==> src/rtl/button_pulse_pkg.sv <==
// Shared types and defaults for the push-button front end of semaphore_ctrl.
package button_pulse_pkg;

  typedef enum logic [2:0] {
    IDLE      = 3'd0,
    DEB_PRESS = 3'd1,
    PRESSED   = 3'd2,
    DEB_REL   = 3'd3,
    HOLDOFF   = 3'd4
  } state_t;

  localparam int DEBOUNCE_CYCLES_DEF = 4;
  localparam int HOLDOFF_CYCLES_DEF  = 8;

  // Larger of two integers, used to size the shared debounce/hold-off counter.
  function automatic int max_int(input int a, input int b);
    return (a > b) ? a : b;
  endfunction

endpackage

==> src/rtl/sync_2ff.sv <==
// 1-bit two-flop synchronizer for asynchronous level inputs; clears to 0 on reset.
module sync_2ff (
  input  logic clk,
  input  logic reset,
  input  logic d,
  output logic q
);

  logic meta;

  // Two back-to-back flops give the first stage a full cycle to settle.
  always_ff @(posedge clk or negedge reset) begin
    if (!reset) begin
      meta <= 1'b0;
      q    <= 1'b0;
    end else begin
      meta <= d;
      q    <= meta;
    end
  end

endmodule

==> src/rtl/button_pulse_gen.sv <==
// Debounced, rate-limited single-cycle request pulse from a raw push-button.
module button_pulse_gen
  import button_pulse_pkg::*;
#(
  parameter int DEBOUNCE_CYCLES = DEBOUNCE_CYCLES_DEF,
  parameter int HOLDOFF_CYCLES  = HOLDOFF_CYCLES_DEF,
  parameter int CNT_W           = 8
) (
  input  logic             clk,
  input  logic             reset,
  input  logic             botao,
  output logic             pulso,
  output logic             busy,
  output logic [CNT_W-1:0] pulse_count
);

  // One counter serves both the debounce windows and the hold-off window.
  localparam int CW = $clog2(max_int(DEBOUNCE_CYCLES, HOLDOFF_CYCLES) + 1);
  localparam logic [CW-1:0] DEB_LAST  = CW'(DEBOUNCE_CYCLES - 1);
  localparam logic [CW-1:0] HOLD_LAST = CW'(HOLDOFF_CYCLES - 1);

  logic          botao_s;
  state_t        state, state_nxt;
  logic [CW-1:0] cnt, cnt_nxt;
  logic          fire;

  sync_2ff u_sync (
    .clk   (clk),
    .reset (reset),
    .d     (botao),
    .q     (botao_s)
  );

  // Next-state decode; fire marks the single transition that issues a request.
  always_comb begin
    state_nxt = state;
    cnt_nxt   = cnt;
    fire      = 1'b0;
    case (state)
      IDLE: begin
        if (botao_s) begin
          state_nxt = DEB_PRESS;
          cnt_nxt   = '0;
        end
      end
      DEB_PRESS: begin
        if (!botao_s) begin
          state_nxt = IDLE;
        end else if (cnt == DEB_LAST) begin
          state_nxt = PRESSED;
          fire      = 1'b1;
        end else begin
          cnt_nxt = cnt + CW'(1);
        end
      end
      PRESSED: begin
        if (!botao_s) begin
          state_nxt = DEB_REL;
          cnt_nxt   = '0;
        end
      end
      DEB_REL: begin
        // A bounce back to pressed resumes the same press without a new pulse.
        if (botao_s) begin
          state_nxt = PRESSED;
        end else if (cnt == DEB_LAST) begin
          state_nxt = HOLDOFF;
          cnt_nxt   = '0;
        end else begin
          cnt_nxt = cnt + CW'(1);
        end
      end
      HOLDOFF: begin
        if (cnt == HOLD_LAST) begin
          state_nxt = IDLE;
        end else begin
          cnt_nxt = cnt + CW'(1);
        end
      end
      default: begin
        state_nxt = IDLE;
        cnt_nxt   = '0;
      end
    endcase
  end

  // State and counter registers.
  always_ff @(posedge clk or negedge reset) begin
    if (!reset) begin
      state <= IDLE;
      cnt   <= '0;
    end else begin
      state <= state_nxt;
      cnt   <= cnt_nxt;
    end
  end

  // Registered outputs: pulso lasts one cycle since fire only occurs on leaving DEB_PRESS.
  always_ff @(posedge clk or negedge reset) begin
    if (!reset) begin
      pulso       <= 1'b0;
      busy        <= 1'b0;
      pulse_count <= '0;
    end else begin
      pulso <= fire;
      busy  <= (state_nxt != IDLE);
      if (fire) begin
        pulse_count <= pulse_count + CNT_W'(1);
      end
    end
  end

endmodule
==> config.mk <==
export PLATFORM = ihp-sg13g2
export DESIGN_NAME = button_pulse_gen
export DESIGN_NICKNAME = d
export VERILOG_FILES = /design/src/rtl/button_pulse_pkg.sv /design/src/rtl/sync_2ff.sv /design/src/rtl/button_pulse_gen.sv
export SDC_FILE = /design/constraint.sdc
export NUM_CORES = 1
export LEC_CHECK = 0
export ABC_AREA = 1
export CAP_MARGIN = 20
export CORE_AREA = 22 22 85 88
export CTS_BUF_LIST = sg13g2_buf_16
export DETAILED_ROUTE_END_ITERATION = 8
export DIE_AREA = 0 0 107 110
export DONT_BUFFER_PORTS = 1
export PLACE_DENSITY = 0.58
export RECOVER_POWER = 25
export SKIP_LAST_GASP = 1
export SLEW_MARGIN = 30
export SYNTH_ARGS = -nofsm -noshare
export SYNTH_HDL_FRONTEND = slang
export SYNTH_HIERARCHICAL = 1
export SYNTH_SLANG_ARGS = --single-unit
==> constraint.sdc <==
create_clock -name clk -period 1 [get_ports clk]
set_input_delay 0.15 -clock clk [delete_from_list [all_inputs] [get_ports clk]]
set_output_delay 0.15 -clock clk [all_outputs]
set_load 0.02 [all_outputs]
# Word-level counts from Yosys, hierarchy flattened
# Cells that the tools add are included.
[totals]
ff_bits = 19
in_bits = 3
output_inout_bits = 10
word_cells = 43
[classes]
addsub = 2
eq_ne = 12
n_mux = 19
n_reduce_logical = 3
[op_table]
columns = ["cell", "count"]
rows = [
  ["$mux 4", 7],
  ["$mux 3", 7],
  ["$pmux 4 s5", 1],
  ["$pmux 3 s5", 1],
  ["$add 8x1->8 const B", 1],
  ["$ne 2x2->1 const B", 4],
  ["$eq 3x2->1 const B", 2],
  ["$reduce_and 6->1", 1],
  ["$add 4x1->4 const B", 1],
  ["$eq 4x2->1 const B", 1],
  ["$eq 4x3->1 const B", 1],
  ["$ne 2x1->1 const B", 2],
  ["$eq 3x1->1 const B", 1],
  ["$eq 3x3->1 const B", 1],
  ["$logic_not 3->1", 1],
  ["$mux 1", 3],
  ["$reduce_bool 3->1", 1],
]

# Longest topological paths before layout
# Gate-level depths: netlist (run 1).
[depth]
word_depth = 5
mapped_depth = 8
mapped_depth_nobuf = 8

# Cells and area by module
# Netlist (run 1), hierarchy kept.
[by_module_without_submodules]
columns = ["module", "n_inst", "cells_each", "area_per_inst_um2", "seq_area_each_um2"]
rows = [
  ["button_pulse_gen", 1, 105, 1594.9, 832.8],
  ["sync_2ff", 1, 2, 98.0, 98.0],
]

# Least setup slack after synthesis (run 1)
# Ideal clock, no wire load.
[synth_timing]
path_kind = "register to register"
startpoint = "register cnt[0]"
endpoint = "register pulse_count[7]"
setup_ps = 118
arrival_ps = 748
required_time_ps = 882
setup_slack_ps = 133
path_stages_with_launch = 7
n_path_buf = 0
synth_period_minus_slack_ps = 867
path_cell_list = "dfrbpq_1 > nand2_2 > nor2_2 > nand3_1 > nor2_2 > nand3_1 > nand2_1"
[synth_via]
elab_chain_cells = 4
[synth_lines]
columns = ["element", "line_no", "text"]
rows = [
  ["start: declaration", "button_pulse_gen.sv:24", "logic [CW-1:0] cnt, cnt_nxt;"],
  ["start signal: assignment", "button_pulse_gen.sv:94", "cnt <= cnt_nxt;"],
  ["$eq 4x2->1", "button_pulse_gen.sv:49", "end else if (cnt == DEB_LAST) begin"],
  ["$mux 1", "button_pulse_gen.sv:49", ""],
  ["$mux 1", "button_pulse_gen.sv:47", "if (!botao_s) begin"],
  ["$mux 1", "button_pulse_gen.sv:39", "case (state)"],
  ["end signal: assignment", "button_pulse_gen.sv:108", "pulse_count <= pulse_count + CNT_W'(1);"],
  ["end: declaration", "button_pulse_gen.sv:14", "output logic [CNT_W-1:0] pulse_count"],
]
# Every way passes these cells.
# A chain may end at the register's enable or synchronous reset.

# Final worst setup path (run 1)
[layout_timing]
startpoint = "register cnt[0]"
endpoint = "register cnt[0]"
[layout_via]
elab_chain_cells = 4
elab_cells_between_ends = 12
cone_classes = "add/sub: 1; eq/ne: 4; mux: 6; reduce/logical: 1"
[layout_lines]
columns = ["element", "line_no"]
rows = [
  ["$add 4x1->4 or $eq 4x2->1 (tied branches)", "-"],
  ["$mux 4, on equally long branches", "button_pulse_gen.sv:66, button_pulse_gen.sv:49"],
  ["$mux 4, on equally long branches", "button_pulse_gen.sv:64, button_pulse_gen.sv:47"],
  ["$pmux 4 s5", "button_pulse_gen.sv:39"],
]
# Several ways; a longest one is shown, not always the timed one. The select of a mux whose other input is x is not followed.

==> key figures, run 1 <==
Power
  – Peak supply drop: ~0.018 V
  – Combinational cell fraction of total power: between 10% and 20%
  – Static Leak: ~130 nW
  – Internal power: between 0.002 and 0.0025 W
  – Sw Ratio: a little over a fifth
  – Sw power: around 0.00056 W
  – Sequential share of power: 49.3%
  – Cell Pwr Density: between 1000 and 1500 mW/mm²
  – Clock share of power: between 30% and 40%

Placement
  – Placed insts: approximately 110
  – Placer Congestion: 0.485
  – Post-detail-place hpwl: between 1.5 and 2 mm
  – Post-Place Cell Area: around 0.0017 mm²
  – PortBufs: 0
  – Dpl ws: -0.00340 ns

Critical path
  – Max incr delay on CP: around 0.20 ns
  – R2R Path Start: cnt[0]$_DFFE_PN0P_
  – Worst setup path category: flop to flop
  – Crit path max fanout: 7
  – CP required: 1.00 ns
  – Max stage delay cell, worst path: dfrbpq_2
  – Worst setup startpoint: cnt[0]$_DFFE_PN0P_
  – Crit end category: flop
  – Buf+Inv Stages, Crit Path: 1
  – Worst path top cell family by delay: simple AND/OR/NAND/NOR gates
  – Worst EP arrival: ~0.9 ns
  – Startpoint types: flop
  – CP Cell Sequence: nand2_2 -> inv_1 -> nand3_1 -> nor2b_2 -> nor2_2 -> o21ai_1

Yosys
  – Yosys cell types: 17
  – Synth top area cells: dfrbpq_1 55%, nand2_1 9.0%, nor2_1 5.6%
  – Cells after Synth: between 100 and 150
  – Mapped Nets: 110
  – Syn_area_per_cell: 15.8 µm²
  – Synthesis Warnings: 4
  – Most common cell in the netlist: nand2_1
  – Seq cells post-synth: 19
  – Top cell type's share of synthesized area: a little over half
  – Commonest cells in the netlist: 21 x nand2_1, 19 x dfrbpq_1, 14 x inv_1
  – Register area share after synthesis: between 50% and 60%
  – Most used DFF post-synth: dfrbpq_1
  – Mapped cell area: 0.00169 mm²
  – Synth area leader: dfrbpq_1

Clock network
  – Worst-Skew Late Latency: 0.13 ns
  – Max H-tree Level: 2
  – Clock root cell: buf_16
  – CTS tree: done
  – CTS clk-pin slew, worst paths: 0.02 ns
  – Hold_buf cts: 0
  – Clock Tree Buf Depth: 2
  – TritonCTS buffer count: 5
  – CTS sink cnt: 19

Global routing
  – Total global-route track usage: 3.50%
  – First-pass GRT wire length: about 4.2 mm
  – Vias in the first global route: between 600 and 700
  – Largest net degree at the start of global routing: 20
  – Total grt overflow: 0
  – Initial antenna violation count: 0

STA
  – Max-fanout violation count: 0
  – Worst-Margin Slew: 0.173 ns
  – Final Hold Viols: 0
  – Post-layout minimum cycle time: between 0.9 and 1 ns
  – Final setup margin: roughly 0.090 ns
  – Slew HR: ~93%
  – Final Setup Violations: 0
  – Fmax: 1100 MHz
  – Clock Skews: between 0.001 and 0.0015 ns
  – Setup TNS: 0 ns
  – Period Utilization, post-route: 91.0%
  – Fin. max-slew vios: 0
  – Unrepaired setup endpoints after global routing: no

Hold path
  – Worst hold path type: input pin to flop
  – Worst hold start: botao

Finish
  – Final core occ: roughly half
  – # diodes: 0
  – Non-Filler Instances: roughly 130
  – Area grow syn2layout: 21.1%
  – Share of cells above drive strength 1: 19.5%
  – Post-route cell area: about 0.002 mm²
  – Nets: 132

Die
  – # rows: 17
  – Chip width: ~110 µm
  – Core Region: approximately 0.004 mm²
  – Initial Util: 41.9%
  – I/O pins: 13
  – Die area: 0.0118 mm²
  – Chip height: 110 µm
  – Tap Cells: 0

Run status
  – Status: complete, no violations

Detailed routing
  – Drt total wl: around 2.6 mm
  – Routed Antenna Nets: 0
  – Via count: about 690
  – # DRC: 0
  – Drt pass-1 iters: 4
  – DR WL/cell: 20.4 µm
  – Initial DRC Count: 26
  – Vias per inst: 5.36

Flow run
  – Maxcap violations: 0
==> through the flow <==
step | hold slack (ns) | power, W
floorplan | 0.182 | 0.00159
global placement | 0.182 | 0.00168
detailed placement | 0.182 | 0.00169
CTS | 0.0379 | 0.00268
global route | 0.0365 | 0.00280
finish | 0.0475 | 0.00268
==> worst register-to-register path, stage by stage, from the launching register on <==
cell	delay, ns
dfrbpq_2	0.20
nand2_2	0.08
inv_1	0.06
nand3_1	0.14
nor2b_2	0.10
nor2_2	0.10
o21ai_1	0.10
==> cell families after synthesis <==
family	count (synthesis)	synth area share, %
xor gates and xnor gates	8	6.86
DFF	19	55.0
buffers and inverters	16	5.57
and+or+nand+nor	55	27.8
AOI/OAI and AO/OA	9	4.82
==> flip-flops by register name, summed over array words and instances, names as in the netlist <==
| register | count |
|---|---|
| state | 3 |
| u_sync/meta | 1 |
| pulse_count | 8 |
| cnt | 4 |
| pulso | 1 |
| u_sync/q | 1 |
| busy | 1 |
==> layer usage <==
| metal | up-vias | GRT usage, % | routed length [µm] | share of wire [%] |
|---|---|---|---|---|
| Metal3 | 11 | 5.29 | 1050 | 40 |
| Metal5 | - | 0 | 0 | 0 |
| Metal4 | 0 | 0 | 98 | 3.7 |
| Metal1 | 390 | - | - | - |
| Metal2 | 285 | 9.11 | 1470 | 56 |
==> cell usage in the layout, fill, tap and decap left out, drive strengths merged <==
master | synthesis | routed
a21oi | 2 | 2
buf | 0 | 20
dfrbpq | 19 | 19
inv | 16 | 17
nand2 | 23 | 23
nand3 | 6 | 6
nor2 | 17 | 17
nor2b | 6 | 6
nor3 | 3 | 3
o21ai | 7 | 7
xnor2 | 6 | 6
xor2 | 2 | 2
==> worst paths after layout <==
path	end	slack, ns	depth (start not counted)
hold reg to reg	u_sync/q$_DFF_PN0_	0.19	0
max in group asynchronous	busy$_DFF_PN0_	0.86	0
hold / removal	u_sync/meta$_DFF_PN0_	0.05	0
setup reg to reg	cnt[0]$_DFFE_PN0P_	0.09	6
min in group asynchronous	pulse_count[2]$_DFFE_PN0P_	0.12	0
setup / recovery	cnt[0]$_DFFE_PN0P_	0.09	6
==> area by class of cell <==
type / instances / area, µm²
fill: 246 / 1990
timing repair buffer: 15 / 111
clock inverter: 1 / 5.44
multi-input combinational: 72 / 671
inverter: 16 / 96.2
clock buffer: 5 / 227
sequential: 19 / 940
==> repair_timing <==
item                       4_1_cts  5_1_grt
resized for setup                0        8
setup endpoints to repair        1       11
hold endpoints to repair         0        0
setup buffers                    3        5
pin swaps                        0        7
==> power by group through the flow <==
stage          clock network (W)  registers, W  logic [W]
2_1_floorplan                  0       0.00134   0.000251
5_1_grt                  0.00102       0.00134   0.000441
4_1_cts                 0.000991       0.00131   0.000377
3_3_place_gp                   0       0.00132   0.000363
3_5_place_dp                   0       0.00132   0.000376
6_report                0.000970       0.00132   0.000391
Power figures use the tool's default switching activity.
==> run 2: changes to the inputs <==
MAX_ROUTING_LAYER = Metal4   (was not set)
==> key figures, run 2 (synthesis gave the netlist of run 1 again) <==
Run status
  – Status: complete, no violations

Clock network
  – Max H-tree Level: 2 (unchanged)
  – Clock Tree Buf Depth: 2 (unchanged)
  – Clock root cell: buf_16
  – Hold_buf cts: 0 (unchanged)
  – CTS clk-pin slew, worst paths: 0.02 ns (about the same)
  – TritonCTS buffer count: 5 (unchanged)
  – Worst-Skew Late Latency: 0.13 ns (about the same)
  – CTS tree: done
  – CTS sink cnt: 19 (unchanged)

Critical path
  – Max incr delay on CP: 0.20 ns (about the same)
  – Crit path max fanout: 7 (unchanged)
  – R2R depth: 6 (unchanged)
  – Worst EP arrival: 0.91 ns (about the same)
  – Startpoint types: flop
  – CP required: 1.00 ns (about the same)
  – Max stage delay cell, worst path: dfrbpq_2
  – Reg-to-Reg End: cnt[0]$_DFFE_PN0P_
  – Worst setup startpoint: cnt[0]$_DFFE_PN0P_
  – Flop2flop setup slack: 0.08 ns (about the same)
  – Crit end category: flop
  – R2R Path Start: cnt[0]$_DFFE_PN0P_
  – CP Cell Sequence: nand2_2 -> inv_1 -> nand3_1 -> nor2b_2 -> nor2_2 -> o21ai_1
  – Worst setup path category: flop to flop

Hold path
  – Worst hold path type: input pin to flop
  – End point of the worst hold path: u_sync/meta$_DFF_PN0_
  – Worst hold start: botao
  – Hold path cells: 0 (unchanged)

STA
  – Post-route worst hold slack: 0.0471 ns (-0.000451 ns)
  – Final Hold Viols: 0 (unchanged)
  – Fin. max-slew vios: 0 (unchanged)
  – Worst-Margin Slew: 0.173 ns (+0.0000453 ns)
  – Clock Skews: 0.00129 ns (+0.000242 ns)
  – Unrepaired setup endpoints after global routing: no
  – Slew HR: 93.1% (about the same)
  – Post-layout minimum cycle time: 0.915 ns (+0.00494 ns)
  – Fmax: 1090 MHz (-0.54%)
  – Final Setup Violations: 0 (unchanged)
  – Period Utilization, post-route: 91.5% (+0.49 points)
  – Final setup margin: 0.0848 ns (-0.00494 ns)
  – Max-fanout violation count: 0 (unchanged)

Placement
  – Dpl ws: -0.00340 ns (unchanged)
  – Post-detail-place hpwl: 1.92 mm (unchanged)
  – PortBufs: 0 (unchanged)
  – Placer Congestion: 0.597 (+23%)

Finish
  – Largest regs: pulse_count: 8 flops, cnt: 4 flops, state: 3 flops
  – Fill count: 246 (unchanged)
  – Max reg flops: 8 (unchanged)
  – Nets: 132 (unchanged)
  – Area grow syn2layout: 21.1% (unchanged)
  – Share of cells above drive strength 1: 19.5% (unchanged)
  – Biggest register: pulse_count
  – # diodes: 0 (unchanged)
  – Commonest non-fill, non-tap cell in the layout: nand2_1
  – Area of the multi-input gates: 671 µm² (unchanged)
  – Register area: 940 µm² (unchanged)
  – Most frequent cells in the layout: 21 x nand2_1, 14 x inv_1, 14 x dfrbpq_1, 14 x buf_1, 12 x nor2_1

Detailed routing
  – # DRC: 0 (unchanged)
  – Metal4 routed WL: 86 µm (-12%)
  – Vias per inst: 5.37 (+0.15%)
  – Drt pass-1 iters: 4 (unchanged)
  – DR WL/cell: 20.6 µm (+0.61%)
  – Initial DRC Count: 22 (-15%)
  – WL Metal2: 1.49 mm (+1.2%)
  – Drt total wl: 2.63 mm (+0.61%)
  – Via count: 687 (+0.15%)
  – Routed Antenna Nets: 0 (unchanged)
  – Metal3 WL: 1.06 mm (+1.1%)

Global routing
  – Total grt overflow: 0 (unchanged)
  – Total global-route track usage: 4.87% (+1.4 points)
  – First-pass GRT wire length: 4.23 mm (+0.86%)
  – Largest net degree at the start of global routing: 20 (unchanged)
  – Initial antenna violation count: 0 (unchanged)
  – Vias in the first global route: 689 (-0.29%)

Die
  – Tap Cells: 0 (unchanged)
  – Core Region: 0.00404 mm² (unchanged)
  – Chip height: 110 µm (unchanged)
  – Die area: 0.0118 mm² (unchanged)
  – Chip width: 107 µm (unchanged)
  – Initial Util: 41.9% (unchanged)
  – # rows: 17 (unchanged)
  – I/O pins: 13 (unchanged)

Power
  – Cell Pwr Density: 1310 mW/mm² (about the same)
  – Peak supply drop: 0.0180 V (+0.14%)
  – Static Leak: 135 nW (unchanged)

Flow run
  – Maxcap violations: 0 (unchanged)
==> run 2: worst max path at each step <==
stage,to,slack (ns),cells after the start
after floorplan,pulse_count[7]$_DFFE_PN0P_,0.13,6
after global placement,pulse_count[7]$_DFFE_PN0P_,0.02,6
after detailed placement,pulse_count[7]$_DFFE_PN0P_,-0.003,6
after CTS,busy$_DFF_PN0_,0.02,8
after global routing,pulse_count[7]$_DFFE_PN0P_,0.0005,7
final,cnt[0]$_DFFE_PN0P_,0.08,6
==> run 2: layout make-up <==
cell class | count | area share (%)
Clock inverter | 1 | 0.265
Clock buffer | 5 | 11.1
Timing Repair Buffer | 15 | 5.40
Inverter | 16 | 4.69
Multi-Input combinational cell | 72 | 32.7
Sequential cell | 19 | 45.8
==> run 2: per-stage QoR <==
| stage | std cells | setup TNS (ns) | utilization (%) | power, W | instance area [µm²] |
|---|---|---|---|---|---|
| detailed placement | 114 | -0.00340 | 43.2 | 0.00169 | 1740 |
| CTS | 123 | 0 | 49.4 | 0.00268 | 2000 |
| finish | 128 | 0 | 50.7 | 0.00268 | 2050 |
| floorplan | 107 | 0 | - | 0.00159 | 1690 |
| global route | 128 | 0 | 50.7 | 0.00280 | 2050 |
| global placement | 114 | 0 | 43.2 | 0.00168 | 1740 |
==> run 2: worst max-delay path, delay by kind of cell, from the launching register on <==
family                 cells  cell delay (ns)
AND/OR/NAND/NOR            4             0.42
flip-flops                 1             0.20
buffers and inverters      1             0.06
AO/OA/AOI/OAI              1             0.10
==> run 2: power by group <==
group	internal [W]	switching (W)
combinational	0.000151	0.000241
sequential	0.00124	0.0000834
clock	0.000729	0.000241
total	0.00212	0.000566
==> run 2: layer usage <==
layer | GRT usage (%) | share of wire [%] | vias to the layer above
Metal1 | - | - | 389
Metal2 | 9.19 | 57 | 288
Metal3 | 5.29 | 40 | 10
Metal4 | 0 | 3.3 | 0
Metal5 | - | 0 | -
==> run 2: timing repair <==
action                                  in CTS  in global routing
resized for setup                            0                  8
endpoints found under the setup margin       1                 11
hold endpoints to repair                     0                  0
setup buffers                                3                  5
pin swaps                                    0                  7
==> run 3: changes to the inputs <==
ABC_CLOCK_PERIOD_IN_PS = 1000   (was not set)
REMOVE_ABC_BUFFERS = 1   (was not set)
SYNTH_HIERARCHICAL = not set   (was 1)
==> key figures, run 3 <==
Yosys
  – Register area share after synthesis: 55.2% (+0.18 points)
  – Most used DFF post-synth: dfrbpq_1
  – Synth area leader: dfrbpq_1
  – Syn_area_per_cell: 15.9 µm² (+0.62%)
  – Most common cell in the netlist: nand2_1
  – Synth top area cells: dfrbpq_1 55%, nand2_1 9.0%, nor2_1 5.6%
  – Commonest cells in the netlist: 21 x nand2_1, 19 x dfrbpq_1, 13 x nor2_1
  – Synthesis Warnings: 1 (-3)
  – Top cell type's share of synthesized area: 55.2% (+0.18 points)
  – Yosys cell types: 17 (unchanged)
  – Cells after Synth: 106 (-0.93%)
  – Seq cells post-synth: 19 (unchanged)
  – Mapped cell area: 0.00169 mm² (-0.32%)

Critical path
  – R2R Path Start: state[0]$_DFF_PN0_
  – Worst EP arrival: 0.94 ns (+0.03 ns)
  – CP most frequent cell: nor2_1
  – CP Cell Sequence: inv_2 -> nor3_2 -> nand3_1 -> buf_4 -> buf_1 -> nor2_1 -> nor2_1 -> nor2_1
  – Max incr delay on CP: 0.19 ns (about the same)
  – Reg-to-Reg End: pulse_count[5]$_DFFE_PN0P_
  – Crit end category: flop
  – Startpoint types: flop
  – R2R depth: 8 (+2)
  – Flop2flop setup slack: 0.07 ns (-0.02 ns)
  – CP required: 1.01 ns (about the same)
  – Worst path top cell family by delay: simple AND/OR/NAND/NOR gates
  – Crit path max fanout: 4 (-3)
  – Buf+Inv Stages, Crit Path: 3 (+2)
  – Worst setup path category: flop to flop
  – Max stage delay cell, worst path: dfrbpq_1

STA
  – Final Setup Violations: 0 (unchanged)
  – Fin. max-slew vios: 0 (unchanged)
  – Worst-Margin Slew: 0.166 ns (-0.00740 ns)
  – Post-layout minimum cycle time: 0.932 ns (+0.0167 ns)
  – Clock Skews: 0.000643 ns (-0.000649 ns)
  – Unrepaired setup endpoints after global routing: yes
  – Slew HR: 93.4% (+0.30 points)
  – Final setup margin: 0.0680 ns (-0.0167 ns)
  – Post-route worst hold slack: 0.0478 ns (+0.000755 ns)
  – Final Hold Viols: 0 (unchanged)
  – Max-fanout violation count: 0 (unchanged)
  – Fmax: 1070 MHz (-1.8%)
  – Period Utilization, post-route: 93.2% (+1.7 points)

Die
  – Chip width: 107 µm (unchanged)
  – Core Region: 0.00404 mm² (unchanged)
  – Tap Cells: 0 (unchanged)
  – Initial Util: 41.8% (-0.13 points)
  – Chip height: 110 µm (unchanged)
  – I/O pins: 13 (unchanged)
  – # rows: 17 (unchanged)
  – Die area: 0.0118 mm² (unchanged)

Power
  – Peak supply drop: 0.0112 V (-38%)
  – Static Leak: 138 nW (+2.1%)
  – Total power: 0.00266 W (-0.74%)
  – Cell Pwr Density: 1320 mW/mm² (+0.87%)

Clock network
  – Worst-Skew Late Latency: 0.13 ns (about the same)
  – Max H-tree Level: 2 (unchanged)
  – CTS sink cnt: 19 (unchanged)
  – CTS tree: done
  – Clock root cell: buf_16
  – Clock Tree Buf Depth: 2 (unchanged)
  – CTS clk-pin slew, worst paths: 0.02 ns (about the same)
  – TritonCTS buffer count: 5 (unchanged)

Hold path
  – Hold path cells: 0 (unchanged)
  – End point of the worst hold path: u_sync.meta$_DFF_PN0_
  – Worst hold path type: input pin to flop
  – Worst hold start: botao

Finish
  – Commonest non-fill, non-tap cell in the layout: nand2_1
  – Area grow syn2layout: 19.6%
  – Fill count: 235 (-4.5%)
  – Nets: 127 (-3.8%)
  – Most frequent cells in the layout: 20 x nand2_1, 17 x dfrbpq_1, 13 x inv_1
  – Largest regs: pulse_count: 8 flops, cnt: 4 flops, state: 3 flops
  – # diodes: 0 (unchanged)
  – Max reg flops: 8 (unchanged)
  – Biggest register: pulse_count
  – Final core occ: 49.9% (-0.81 points)
  – Share of cells above drive strength 1: 17.9% (-1.6 points)

Detailed routing
  – Vias per inst: 5.49 (+2.2%)
  – Drt pass-1 iters: 4 (unchanged)
  – Metal4 routed WL: 35 µm (-59%)
  – Initial DRC Count: 47 (+110%)
  – # DRC: 0 (unchanged)
  – Via count: 675 (-1.7%)
  – Metal3 WL: 1.14 mm (+7.9%)
  – Drt total wl: 2.54 mm (-3.3%)
  – Routed Antenna Nets: 0 (unchanged)
  – WL Metal2: 1.37 mm (-8.1%)
  – DR WL/cell: 20.7 µm (+0.62%)

Global routing
  – Initial antenna violation count: 0 (unchanged)
  – First-pass GRT wire length: 4.11 mm (-2.7%)
  – Largest net degree at the start of global routing: 20 (unchanged)
  – Total grt overflow: 0 (unchanged)
  – Vias in the first global route: 717 (+4.1%)
  – Total global-route track usage: 4.57% (-0.30 points)

Placement
  – PortBufs: 0 (unchanged)
  – Placer Congestion: 0.607 (+1.6%)
  – Post-detail-place hpwl: 1.86 mm (-3.3%)
  – Dpl ws: -0.0172 ns (-0.0138 ns)

Flow run
  – Maxcap violations: 0 (unchanged)

Run status
  – Status: complete, no violations
run 3: cell types whose count changed after synthesis, sizes merged:
cell,delta
inv,-1
nand2,-1
nand2b,+1
nor2,-1
nor2b,+1
run 3: what timing repair did:
item / in CTS / in global routing
setup buffers: 3 / 1
hold buffers: 0 / 0
gates resized for setup: 0 / 4
endpoints found under the setup margin: 2 / 6
pin swaps: 0 / 3
run 3: logic make-up (layout without fill, tap and decap cells):
kind of cell | after synthesis | after routing | share of synthesized area (%)
simple gates | 55 | 55 | 28.0
buf+inv | 15 | 32 | 5.16
xor+xnor | 8 | 8 | 6.88
flops | 19 | 19 | 55.2
compound gates | 9 | 9 | 4.84
run 3: where the power goes:
part / total, W / internal (W) / switching [W]
Combinational: 0.000386 / 0.000147 / 0.000239
Sequential: 0.00131 / 0.00123 / 0.0000755
Clock: 0.000973 / 0.000729 / 0.000243
run 3: area by class of cell:
class                      instances  area [µm²]  area share, %
multi-input combinational         72         677           33.5
sequential                        19         934           46.3
inverter                          15        87.1           4.32
timing repair buffer              11        87.1           4.32
clock buffer                       5         227           11.2
clock inverter                     1        5.44          0.270
run 3: worst max-delay path by stage:
stage                                           from                         end  slack (ns)  cells past startpoint
after floorplan           pulse_count[0]$_DFFE_PN0P_  pulse_count[7]$_DFFE_PN0P_        0.15                      6
after global placement            state[1]$_DFF_PN0_  pulse_count[7]$_DFFE_PN0P_        0.03                      5
after detailed placement          cnt[1]$_DFFE_PN0P_  pulse_count[7]$_DFFE_PN0P_       -0.02                      6
after CTS                         cnt[1]$_DFFE_PN0P_              busy$_DFF_PN0_        0.07                      8
after global routing              state[2]$_DFF_PN0_  pulse_count[5]$_DFFE_PN0P_       -0.02                      7
final                             state[0]$_DFF_PN0_  pulse_count[5]$_DFFE_PN0P_        0.07                      8
run 3: through the flow:
stage / cells / instance area [µm²] / TNS (ns)
floorplan: 106 / 1690 / 0
global placement: 113 / 1740 / 0
detailed placement: 113 / 1740 / -0.0209
CTS: 122 / 2000 / 0
global route: 123 / 2020 / -0.0500
finish: 123 / 2020 / 0
run 3: routing by layer:
layer	GRT usage [%]	share of wire, %
Metal2	7.88	54
Metal3	5.54	45
Metal4	0	1.4
Metal5	-	0
